File: config.mk
export PLATFORM = asap7
export DESIGN_NAME = oled_cmd_sequencer
export DESIGN_NICKNAME = d
export VERILOG_FILES = /design/src/rtl/oled_pkg.sv /design/src/rtl/oled_cmd_fifo.sv /design/src/rtl/oled_cmd_sequencer.sv
export SDC_FILE = /design/constraint.sdc
export NUM_CORES = 1
export LEC_CHECK = 0
export BUFFER_PORTS_ARGS = -buffer_cell BUFx3_ASAP7_75t_R
export CORE_AREA = 1.2 1.2 16.5 31.9
export CORNER = BC
export CTS_CLUSTER_DIAMETER = 20
export DETAILED_ROUTE_END_ITERATION = 7
export DIE_AREA = 0 0 17.7 33.1
export GPL_ROUTABILITY_DRIVEN = 1
export HOLD_SLACK_MARGIN = 5.0
export PLACE_DENSITY_LB_ADDON = 0.25
export SYNTH_ARGS = -nofsm -noshare
export SYNTH_HDL_FRONTEND = slang
export SYNTH_SLANG_ARGS = --single-unit
File: constraint.sdc
# times in ps, capacitances in fF
create_clock -name clk -period 608 [get_ports clk]
set_input_delay 60.8 -clock clk [delete_from_list [all_inputs] [get_ports clk]]
set_output_delay 60.8 -clock clk [all_outputs]
set_load 1 [all_outputs]
File: src/rtl/oled_pkg.sv
// Shared types and the SSD1331 power-up command list for the OLED command sequencer.
package oled_pkg;

  typedef enum logic [2:0] {
    S_RST_HOLD,
    S_RST_WAIT,
    S_INIT,
    S_IDLE,
    S_ISSUE,
    S_XFER,
    S_DELAY
  } oled_state_t;

  // Field order matches host writedata[9:0]: {delay, dc, byte}.
  typedef struct packed {
    logic       delay;
    logic       dc;
    logic [7:0] data;
  } oled_entry_t;

  localparam int INIT_LEN = 13;

  // Display off, remap/colour, start line, normal display, mux ratio, master config, display on.
  localparam logic [7:0] INIT_ROM [INIT_LEN] = '{
    8'hAE, 8'hA0, 8'h72, 8'hA1, 8'h00, 8'hA2, 8'h00,
    8'hA4, 8'hA8, 8'h3F, 8'hAD, 8'h8E, 8'hAF
  };

endpackage

File: src/rtl/oled_cmd_fifo.sv
// Synchronous command FIFO with full/empty/count, simultaneous push/pop and a drop flag.
module oled_cmd_fifo
  import oled_pkg::*;
#(
  parameter int DEPTH = 16
) (
  input  logic                     clk,
  input  logic                     resetn,
  input  logic                     push_i,
  input  oled_entry_t              push_data_i,
  input  logic                     pop_i,
  output oled_entry_t              head_o,
  output logic                     full_o,
  output logic                     empty_o,
  output logic [$clog2(DEPTH):0]   count_o,
  output logic                     drop_o
);

  localparam int AW = $clog2(DEPTH);

  oled_entry_t     mem_q [DEPTH];
  logic [AW-1:0]   wr_ptr_q, wr_ptr_d;
  logic [AW-1:0]   rd_ptr_q, rd_ptr_d;
  logic [AW:0]     count_q, count_d;
  logic            push_ok, pop_ok;

  assign full_o  = (count_q == (AW+1)'(DEPTH));
  assign empty_o = (count_q == '0);
  assign count_o = count_q;
  assign head_o  = mem_q[rd_ptr_q];

  // A full FIFO still accepts a push when the head leaves in the same cycle.
  assign pop_ok  = pop_i && !empty_o;
  assign push_ok = push_i && (!full_o || pop_ok);
  assign drop_o  = push_i && !push_ok;

  always_comb begin
    wr_ptr_d = wr_ptr_q;
    rd_ptr_d = rd_ptr_q;
    count_d  = count_q;
    if (push_ok) wr_ptr_d = wr_ptr_q + 1'b1;
    if (pop_ok)  rd_ptr_d = rd_ptr_q + 1'b1;
    case ({push_ok, pop_ok})
      2'b10:   count_d = count_q + 1'b1;
      2'b01:   count_d = count_q - 1'b1;
      default: count_d = count_q;
    endcase
  end

  always_ff @(posedge clk) begin
    if (!resetn) begin
      wr_ptr_q <= '0;
      rd_ptr_q <= '0;
      count_q  <= '0;
    end else begin
      wr_ptr_q <= wr_ptr_d;
      rd_ptr_q <= rd_ptr_d;
      count_q  <= count_d;
    end
  end

  always_ff @(posedge clk) begin
    if (push_ok) mem_q[wr_ptr_q] <= push_data_i;
  end

endmodule

File: src/rtl/oled_cmd_sequencer.sv
// Sequences display reset, the ROM init list and host-queued bytes/delays into spimaster.
module oled_cmd_sequencer
  import oled_pkg::*;
#(
  parameter int FIFO_DEPTH = 16,
  parameter int SPI_N      = 16,
  parameter int RST_HOLD   = 1000,
  parameter int RST_WAIT   = 1000
) (
  input  logic        clk,
  input  logic        resetn,
  input  logic [31:0] writedata,
  input  logic        write,
  input  logic        read,
  output logic [31:0] readdata,
  output logic [31:0] spi_writedata,
  output logic        spi_write,
  input  logic [31:0] spi_readdata,
  output logic        spi_reset
);

  localparam int CW    = $clog2(FIFO_DEPTH) + 1;
  localparam int IDX_W = $clog2(INIT_LEN);
  localparam int GUARD = 8 * SPI_N + 2;

  oled_state_t      state_q, state_d;
  logic [15:0]      cnt_q, cnt_d;
  logic [IDX_W-1:0] idx_q, idx_d;
  logic [8:0]       wdata_q, wdata_d;
  logic             init_done_q, init_done_d;
  logic             ovf_q, ovf_d;

  oled_entry_t      head;
  logic             full, empty, drop, pop;
  logic [CW-1:0]    count;
  logic             busy;
  logic             spi_idle;
  logic             unused_bits;

  assign spi_idle    = spi_readdata[0];
  assign unused_bits = ^{writedata[31:10], spi_readdata[31:1]};

  oled_cmd_fifo #(.DEPTH(FIFO_DEPTH)) u_fifo (
    .clk         (clk),
    .resetn      (resetn),
    .push_i      (write),
    .push_data_i (oled_entry_t'(writedata[9:0])),
    .pop_i       (pop),
    .head_o      (head),
    .full_o      (full),
    .empty_o     (empty),
    .count_o     (count),
    .drop_o      (drop)
  );

  // The power-up reset phases do not count as busy, so the status word reads 2 out of reset.
  assign busy = !(state_q inside {S_RST_HOLD, S_RST_WAIT, S_IDLE}) || !empty;

  assign readdata      = {22'b0, count, ovf_q, busy, init_done_q, empty, full};
  assign spi_writedata = {23'b0, wdata_q};
  assign spi_write     = (state_q == S_ISSUE);
  assign spi_reset     = (state_q == S_RST_HOLD);

  always_comb begin
    state_d     = state_q;
    cnt_d       = cnt_q;
    idx_d       = idx_q;
    wdata_d     = wdata_q;
    init_done_d = init_done_q;
    pop         = 1'b0;
    unique case (state_q)
      S_RST_HOLD: begin
        if (cnt_q == 16'(RST_HOLD - 1)) begin
          state_d = S_RST_WAIT;
          cnt_d   = '0;
        end else begin
          cnt_d = cnt_q + 16'd1;
        end
      end
      S_RST_WAIT: begin
        if (cnt_q == 16'(RST_WAIT - 1)) begin
          state_d = S_INIT;
          cnt_d   = '0;
          idx_d   = '0;
        end else begin
          cnt_d = cnt_q + 16'd1;
        end
      end
      S_INIT: begin
        wdata_d = {1'b0, INIT_ROM[idx_q]};
        state_d = S_ISSUE;
      end
      S_IDLE: begin
        if (!empty) begin
          pop = 1'b1;
          if (head.delay) begin
            cnt_d   = {head.data, 8'h00};
            state_d = S_DELAY;
          end else begin
            wdata_d = {head.dc, head.data};
            state_d = S_ISSUE;
          end
        end
      end
      S_ISSUE: begin
        cnt_d   = '0;
        state_d = S_XFER;
      end
      S_XFER: begin
        // Guard first so spimaster has raised busy before its idle bit is trusted.
        if (cnt_q != 16'(GUARD - 1)) begin
          cnt_d = cnt_q + 16'd1;
        end else if (spi_idle) begin
          if (init_done_q) begin
            state_d = S_IDLE;
          end else if (idx_q == IDX_W'(INIT_LEN - 1)) begin
            init_done_d = 1'b1;
            state_d     = S_IDLE;
          end else begin
            idx_d   = idx_q + 1'b1;
            state_d = S_INIT;
          end
        end
      end
      S_DELAY: begin
        if (cnt_q == '0) state_d = S_IDLE;
        else             cnt_d   = cnt_q - 16'd1;
      end
      default: state_d = S_RST_HOLD;
    endcase
  end

  // A fresh overflow in the read cycle keeps the flag set.
  always_comb begin
    ovf_d = ovf_q;
    if (drop)      ovf_d = 1'b1;
    else if (read) ovf_d = 1'b0;
  end

  always_ff @(posedge clk) begin
    if (!resetn) begin
      state_q     <= S_RST_HOLD;
      cnt_q       <= '0;
      idx_q       <= '0;
      wdata_q     <= '0;
      init_done_q <= 1'b0;
      ovf_q       <= 1'b0;
    end else begin
      state_q     <= state_d;
      cnt_q       <= cnt_d;
      idx_q       <= idx_d;
      wdata_q     <= wdata_d;
      init_done_q <= init_done_d;
      ovf_q       <= ovf_d;
    end
  end

endmodule

Yosys cells after proc, flatten, opt, wreduce, memory -nomap -nowiden. Memory sizes are Yosys's and may differ from the RTL's. A register that Yosys moved wholly into a read port is not among the register bits. Cells that the tools add are included. Widths: inputs -> output; s select.

Register bits: 47. RAM bits: 160. Bits in read-only memories: 128. Input port bits: 68. Output and inout port bits: 66. Memories: 2.

Add/subtract/negate cells: 7. Magnitude comparators: 1. Equality and inequality tests: 24. Multiplexer cells: 38. Bitwise logic cells: 2. Reductions and logical operators: 24.

Memory list: u_fifo.mem_q (words 16, bits a word 10, read ports 1, clocked after Yosys merged registers in 1, wr ports 1, line oled_cmd_fifo.sv:21) `oled_entry_t mem_q [DEPTH];`; (no name shown) (words 16, bits a word 8, read ports 1, clocked after Yosys merged registers in 0, wr ports 0, line oled_cmd_sequencer.sv:90) `wdata_d = {1'b0, INIT_ROM[idx_q]};`.

Operators with widths (count): $mux 16 (5); $pmux 16 s5 (1); $mux 4 (7); $pmux 3 s7 (1); $ne 2x2->1 const B (10); $mux 3 (6); $mux 9 (2); $pmux 9 s2 (1); $add 16x1->16 const B (1); $eq 16x10->1 const B (1); $logic_not 16->1 (1); $mux 8 (2); $ne 16x8->1 const B (1); $sub 16x1->16 const B (1); $add 4x1->4 const B (3); $reduce_and 6->1 (2); $mux 1 (10); $pmux 5 s2 (1); $eq 3x3->1 const B (3); $pmux 4 s2 (1); $reduce_bool 2->1 (4); $eq 3x2->1 const B (2); $reduce_and 3->1 (2); $add 5x1->5 const B (1); 20 further kinds (27).

Logic depth before layout (Yosys ltp). Gate-level depths: netlist of run 1.

Depth in word-level cells: 9. Depth in mapped cells: 13.

Cells and area by module. A second synthesis of run 1 with hierarchy kept.

Cells, all modules: 1375. Area total of the unflattened synthesis: 166.854 µm².

By module, submodules not included: oled_cmd_fifo (instances 1, cells an instance 969, area an instance 122.005 µm², sequential area each 51.613 µm²); oled_cmd_sequencer (instances 1, cells an instance 406, area an instance 44.848 µm², sequential area each 9.914 µm²).

Worst setup path after synthesis of run 1. No wires, ideal clock.

Kind: reg-to-reg. Start point: register state_q[1]. End point: register u_fifo.count_q[3], in the netlist u_fifo.count_o[3]. Setup time: 15.0 ps. Arrival time: 283.9 ps. Data required time: 593.0 ps. Path slack: 309.1 ps. Stages on the path, launching flop included: 14. Path through: DFFHQNx1 BUFx2 INVx1 AND3x1 BUFx2 AND3x1 FAx1 INVx1 FAx1 INVx1 AND3x1 AO21x1 XNOR2x2 AND2x2.

Cells in the longest elaborated chain, start to end: 7. Elaborated cells between the ends (all ways): 9. Those cells by class: eq/ne: 3; mux: 2; reduce/logical: 4.

RTL lines: start, declared (line oled_cmd_sequencer.sv:26) `oled_state_t state_q, state_d;`; start signal, assigned (line oled_cmd_sequencer.sv:149) `state_q <= state_d;`; $eq 3x2->1 * (line oled_cmd_sequencer.sv:71) `unique case (state_q)`; $mux 1 * (line oled_cmd_sequencer.sv:71); $logic_and 1x1->1 * (line oled_cmd_fifo.sv:33) `assign pop_ok = pop_i && !empty_o;`; $logic_or 1x1->1 (line oled_cmd_fifo.sv:34) `assign push_ok = push_i && (!full_o || pop_ok);`; $logic_and 1x1->1 (line oled_cmd_fifo.sv:34); $eq 2x1->1 / $eq 2x2->1 (equally long branches) (line oled_cmd_fifo.sv:43) `case ({push_ok, pop_ok})`; $pmux 5 s2 / $reduce_bool 2->1 (equally long branches); end signal, assigned (line oled_cmd_fifo.sv:58) `count_q <= count_d;`; end, declared (line oled_cmd_fifo.sv:24) `logic [AW:0] count_q, count_d;`.

Mark *: on every way between the ends. The rest lies on a longest branch, timed or not. A chain may end at the register's enable or synchronous reset.

==> results of run 1 <==
final cells by class:
class / instances / area share, %
multi-input cells: 872 / 50.3
flip-flops and latches: 211 / 37.0
well taps: 226 / 3.96
clock buffers: 16 / 2.72
inverters: 89 / 2.35
repair buffers: 37 / 1.94
tie cells: 45 / 1.18
clock inverters: 6 / 0.526
state kept, by name, indices dropped and copies added (netlist names), named ones only:
name             count
cnt_q               16
idx_q                4
init_done_q          1
ovf_q                1
state_q              3
u_fifo.count_o       5
u_fifo.mem_q       160
u_fifo.rd_ptr_q      4
u_fifo.wr_ptr_q      4
wdata_q              9
kinds of logic after synthesis:
kind of cell	after synthesis
buffers and inverters	242
XOR/XNOR	10
other	1
AO/OA/AOI/OAI	403
adder cells (fa/ha/maj)	2
AND/OR/NAND/NOR	457
flip-flops	211
layer usage:
layer	up-vias	GRT usage, %	share of wire, %	wire length, µm
M1	4251	-	-	-
M2	5969	16.5	45	1480
M3	432	12.8	47	1550
M4	60	1.05	6.0	197
M5	0	1.29	2.0	67
M6	0	0	0	0
M7	-	0	0	0
power groups by stage:
stage | Combinational [mW] | Sequential [mW] | Clock [mW]
3_3_place_gp | 0.224 | 0.686 | 0
3_5_place_dp | 0.226 | 0.687 | 0
2_1_floorplan | 0.219 | 0.681 | 0
5_1_grt | 0.239 | 0.671 | 0.444
4_1_cts | 0.227 | 0.669 | 0.429
6_report | 0.227 | 0.668 | 0.425
cell usage after synthesis, drive strengths merged:
library cell and count:
AND2 86, AND3 46, AND4 9, AND5 7, AO21 238, AO22 10
AO221 14, AO32 12, AO33 1, AOI21 18, AOI211 2, AOI22 1
BUF 153, DFFHQN 211, FA 2, INV 89, NAND2 70, NAND3 1
NOR2 183, NOR3 2, OA21 32, OA211 52, OA31 2, OA33 2
OAI21 14, OAI22 5, OR2 12, OR3 35, OR4 3, OR5 3
TIELO 1, XNOR2 8, XOR2 2
path summary, 6_finish.rpt:
check	start	end	slack (ps)	depth (start not counted)
min reg2reg	wdata_q[2]	wdata_q[2]	45	2
max reg2reg	register	cnt_q[0]	206	7
max	register	cnt_q[0]	206	7
min	writedata[2]	u_fifo.mem_q[2][2]	21	2
critical path: cells and delay by family, from the launching register on:
family,cells,cell delay [ps]
compound gates,6,269
buf+inv,1,43
flops,1,78
==> impl_metrics.json, run 1 <==
{
  "status": "finished, final reports clean",
  "area_growth_syn_to_layout_pct": 3.32,
  "cts_tree": "built",
  "worst_slew_pin_slew_ps": 198,
  "cts_setup_buffers": 0,
  "hp-class": "in2reg",
  "wl_per_cell_um": 2.19,
  "io_buffers": 35,
  "grt_use_total_pct": 6.52,
  "drive_gt1_share_pct": 20.5,
  "start_util_pct": 34.7,
  "slew_violations": 0,
  "synth_top_area_cell": "DFFHQNx1",
  "synth_top_area_share_pct": 38.2,
  "cts_buffers": 13,
  "yosys.area_share.adder_pct": 0.253,
  "cts_resized": 0,
  "multi_input_area_um2": 83.8,
  "regArea_um2": 61.5,
  "cp-end-kind": "register",
  "synth_xor_area_share_pct": 0.996,
  "max_stage_delay_ps": 89,
  "post_synth.cell_area_avg_um2": 0.121,
  "cp_cell_sequence": "INVx1, OA211x2, OA33x2, AO21x1, AO22x1, OA211x2, OA21x2",
  "synth.ff_latch_count": 211,
  "internal_power_uw": 978,
  "drc_errors": 0,
  "clkPwrFrac_pct": 32.2,
  "worst-setup-path-type": "reg2reg",
  "synth_comb_area_leader": "simple AND/OR/NAND/NOR gates",
  "netlist_area_um2": 161,
  "drt_iter0_drc": 308,
  "final_util_pct": 35.8,
  "fin_worst_skew_ps": 7.39,
  "dp_slack_ps": 205,
  "hold_ws_ps": 20.8,
  "path_clk_slew_ps": 17,
  "finalSetupViolations": 0,
  "drv_cap": 0,
  "vias": 10700,
  "cts.path.max_buffers": 3,
  "overflow": 0,
  "worst_ep_required_time_ps": 668,
  "rsz0062_at_grt": "false",
  "grt_pass1_vias": 9634,
  "fin_crit_ps": 402,
  "p_sw_share_pct": 25.9,
  "drt-total-wl_mm": 3.29,
  "fmax_mhz": 2490,
  "dr.pass1.iters": 5,
  "grt_max_degree": 56,
  "synth_compound_area_share_pct": 25.3,
  "dp_cells": 1480,
  "crit_arrival_ps": 461,
  "root_buffer": "BUFx8",
  "dpl.hpwl_mm": 2.14,
  "worst_slack_ps": 206,
  "hold_viol_final": 0,
  "relSlewSlack_pct": 38.2,
  "synth_area_leaders": "DFFHQNx1 38%, AO21x1 13%, NOR2x1 9.9%",
  "p_leak_nw": 106,
  "grt_pass1_wl_mm": 5.08,
  "clkSinkCount": 211,
  "yosys_warnings": 1,
  "ir_drop_uv": 3260,
  "gp_congestion": 0.558,
  "die_w_um": 17.7,
  "p_per_area_mw_per_mm2": 7930,
  "dieHeight_um": 33.1,
  "mostFrequentLayoutCells": "238 x AO21x1, 210 x DFFHQNx1, 183 x NOR2x1",
  "fin_nets": 1339,
  "synth-simple-area-share_pct": 25.5,
  "fillers": 2193,
  "ant_nets": 0,
  "cts_hold_buffers": 0,
  "row_count": 113,
  "synthCells": 1326,
  "critical_path.slowest_cell": "AO22x1",
  "power_mw": 1.32,
  "final_common_cell": "AO21x1",
  "synth_seq_area_share_pct": 38.2,
  "io_pins": 134,
  "final_area_um2": 166,
  "core_area_um2": 465,
  "tns_ps": 0,
  "crit_top_cell": "OA211x2",
  "finalCritPeriodShare_pct": 66.0,
  "combPwrFrac_pct": 17.2,
  "p_seq_share_pct": 50.6,
  "vias_per_cell": 7.13,
  "placed_area_um2": 161,
  "die_area_um2": 586,
  "clk_latency_ps": 65,
  "power.switching_uw": 342,
  "yosysUniqueCellTypes": 40,
  "n_antenna_cell": 0,
  "fin_cells": 1502,
  "htreeDepth": 1,
  "crit_fanout": 28,
  "cp-start-kind": "register"
}
(Power assumes the default switching activity.)
==> inputs of run 2 (changes only) <==
--- a/config.mk
+++ b/config.mk
@@ -5,12 +5,13 @@
 export SDC_FILE = /design/constraint.sdc
 export NUM_CORES = 1
 export LEC_CHECK = 0
+export ABC_AREA = 1
 export BUFFER_PORTS_ARGS = -buffer_cell BUFx3_ASAP7_75t_R
-export CORE_AREA = 1.2 1.2 16.5 31.9
+export CORE_AREA = 1.2 1.2 17 32.9
 export CORNER = BC
 export CTS_CLUSTER_DIAMETER = 20
 export DETAILED_ROUTE_END_ITERATION = 7
-export DIE_AREA = 0 0 17.7 33.1
+export DIE_AREA = 0 0 18.2 34.1
 export GPL_ROUTABILITY_DRIVEN = 1
 export HOLD_SLACK_MARGIN = 5.0
 export PLACE_DENSITY_LB_ADDON = 0.25
==> constraint.sdc (replaced) <==
# times in ps, capacitances in fF
create_clock -name clk -period 340 [get_ports clk]
set_input_delay 34 -clock clk [delete_from_list [all_inputs] [get_ports clk]]
set_output_delay 34 -clock clk [all_outputs]
set_load 1 [all_outputs]
==> run 2 against run 1 <==
Sequential share of layout area down 3.0 points. Cell area increased by 8.9%. Clock-buffer cell count increased by 3. Flip-flop and latch count is the same. Final cell count grew 8.1%. Global-route usage grew 0.57 points. Non-clock buffer count increased by 43. Clock skew fell by 0.43 ps. Wire length is 12% higher. Synthesized area is 7.1% higher. Critical path depth rose by 8. Power grew 140%. Highest routed layer unchanged.
==> impl_metrics.json, run 2 <==
{
  "status": "finished, final reports clean",
  "yosysUniqueCellTypes": 40,
  "die_area_um2": 621,
  "hp-class": "in2reg",
  "post_synth.cell_area_avg_um2": 0.124,
  "clkSinkCount": 211,
  "fillers": 2377,
  "gp_congestion": 0.528,
  "netlist_area_um2": 172,
  "vias": 11100,
  "fmax_mhz": 3290,
  "htreeDepth": 1,
  "path_clk_slew_ps": 17,
  "drive_gt1_share_pct": 26.7,
  "regArea_um2": 61.5,
  "grt_max_degree": 68,
  "row_count": 116,
  "core_area_um2": 492,
  "p_per_area_mw_per_mm2": 17500,
  "top_register": "u_fifo.mem_q",
  "ir_drop_uv": 6240,
  "io_pins": 134,
  "hold_viol_final": 0,
  "rrSetupSlack_ps": 36,
  "crit_fanout": 5,
  "ant_nets": 0,
  "cp_cell_sequence": "INVx3, NOR2x2, NAND2x2, INVx1, NAND2x2, INVx1, NAND2x1, INVx1, FAx1, INVx1, FAx1, XOR2x2, NAND2x1, OAI21x1, AOI21x1",
  "grt_pass1_wl_mm": 5.59,
  "cts_resized": 0,
  "fin_nets": 1455,
  "clk_latency_ps": 63,
  "critical_path.slowest_cell": "DFFHQNx1",
  "power_mw": 3.18,
  "drv_cap": 0,
  "cp-start-kind": "register",
  "dieHeight_um": 34.1,
  "cts_hold_buffers": 14,
  "cts.path.max_buffers": 3,
  "relSlewSlack_pct": 57.9,
  "fin_crit_ps": 304,
  "n_antenna_cell": 0,
  "finalSetupViolations": 0,
  "cts_setup_buffers": 0,
  "cp-end-kind": "register",
  "synth.ff_latch_count": 211,
  "tns_ps": 0,
  "path_buf_inv": 5,
  "dr.pass1.iters": 4,
  "overflow": 0,
  "fin_worst_skew_ps": 6.96,
  "worst_slew_pin_slew_ps": 135,
  "cts_buffers": 12,
  "largest_registers": "u_fifo.mem_q: 160 flops, cnt_q: 16 flops, wdata_q: 9 flops",
  "synth-async-reset-ratio_pct": 0,
  "synth_seq_area_share_pct": 35.7,
  "critPathTopFamily": "buffers and inverters",
  "worst_ep_required_time_ps": 389,
  "slew_violations": 0,
  "finalCritPeriodShare_pct": 89.5,
  "mostFrequentLayoutCells": "251 x NAND2x1, 210 x DFFHQNx1, 183 x OA21x2",
  "synthCells": 1392,
  "rsz0062_at_grt": "false",
  "yosysMostFrequentCell": "NAND2x1",
  "synth_top_area_share_pct": 35.7,
  "vias_per_cell": 6.84,
  "grt_pass1_vias": 10300,
  "start_util_pct": 35.0,
  "dominantRegCellSynth": "DFFHQNx1",
  "grt_use_total_pct": 7.09,
  "dp_slack_ps": 36.3,
  "drc_errors": 0,
  "max_stage_delay_ps": 53,
  "io_buffers": 35,
  "die_w_um": 18.2,
  "synth_common_cells": "251 x NAND2x1, 211 x DFFHQNx1, 183 x OA21x2, 121 x AO21x1, 108 x AOI21x1",
  "root_buffer": "BUFx8",
  "area_growth_syn_to_layout_pct": 5.07,
  "largest_reg_flops": 160,
  "yosys_warnings": 1,
  "synth_area_leaders": "DFFHQNx1 36%, NAND2x1 13%, OA21x2 11%",
  "drt-total-wl_mm": 3.69,
  "multi_input_area_um2": 94.5,
  "cts_tree": "built",
  "worst_slack_ps": 35.6,
  "worst-setup-path-type": "reg2reg",
  "synth_top_area_cell": "DFFHQNx1",
  "final_common_cell": "NAND2x1",
  "crit_arrival_ps": 354,
  "wl_per_cell_um": 2.27,
  "dpl.hpwl_mm": 2.61,
  "p_leak_nw": 121,
  "drt_iter0_drc": 192,
  "crit_top_cell": "INVx1"
}
-- run 2: changes by cell type after synthesis, sizes merged, moves of 46 or more --
cell | before | now
AND2 | 86 | 40
AO21 | 238 | 128
AOI21 | 18 | 108
NAND2 | 70 | 263
NOR2 | 183 | 75
OA21 | 32 | 183
OA211 | 52 | 1
OAI21 | 14 | 60
-- run 2: kinds of logic after synthesis --
kind of cell | share of synthesized area [%]
fa+ha+maj | 0.237
flops | 35.7
buf+inv | 9.50
other cells | 0.0254
compound gates | 29.5
xor+xnor | 1.02
simple gates | 24.0
-- run 2: per-layer routing --
layer | track usage [%] | routed length, µm | vias up
M1 | - | - | 4449
M2 | 13.7 | 1270 | 6289
M3 | 17.6 | 2150 | 330
M4 | 1.06 | 200 | 29
M5 | 1.31 | 64 | 0
M6 | 0 | 0 | 0
M7 | 0 | 0 | -
-- run 2: path summary, 6_finish.rpt --
check,startpoint,to,depth (start not counted)
worst max-delay path,state_q[2],u_fifo.count_o[3],15
worst min-delay path,writedata[5],u_fifo.mem_q[6][5],3
worst max register to register,state_q[2],u_fifo.count_o[3],15
worst min register to register,init_done_q,init_done_q,1
-- run 2: cell type report --
class / count / area share, %
inverter: 93 / 2.30
timing repair buffer: 80 / 3.85
sequential: 211 / 34.0
tap: 232 / 3.73
multi-input combinational: 942 / 52.2
clock inverter: 1 / 0.0644
tie: 45 / 1.09
clock buffer: 19 / 2.86
-- run 2: report_power, final --
part / internal, mW / switching [mW] / total [mW]
Sequential: 1.15 / 0.129 / 1.27
Combinational: 0.487 / 0.639 / 1.13
Clock: 0.433 / 0.342 / 0.774
Total: 2.07 / 1.11 / 3.18
-- run 2: worst min-delay path: cells and delay by family --
kind / cells / cell delay [ps]
buffers and inverters: 2 / 28
AO/OA/AOI/OAI: 1 / 19
-- run 2: through the flow --
stage | hold slack [ps] | area [µm²] | util [%] | instances
2_1_floorplan | 36.2 | 174 | - | 1436
3_3_place_gp | 38.0 | 175 | 35.5 | 1589
3_5_place_dp | 38.3 | 175 | 35.5 | 1589
4_1_cts | 7.08 | 181 | 36.8 | 1623
5_1_grt | 6.86 | 181 | 36.8 | 1623
6_report | 7.52 | 181 | 36.8 | 1623
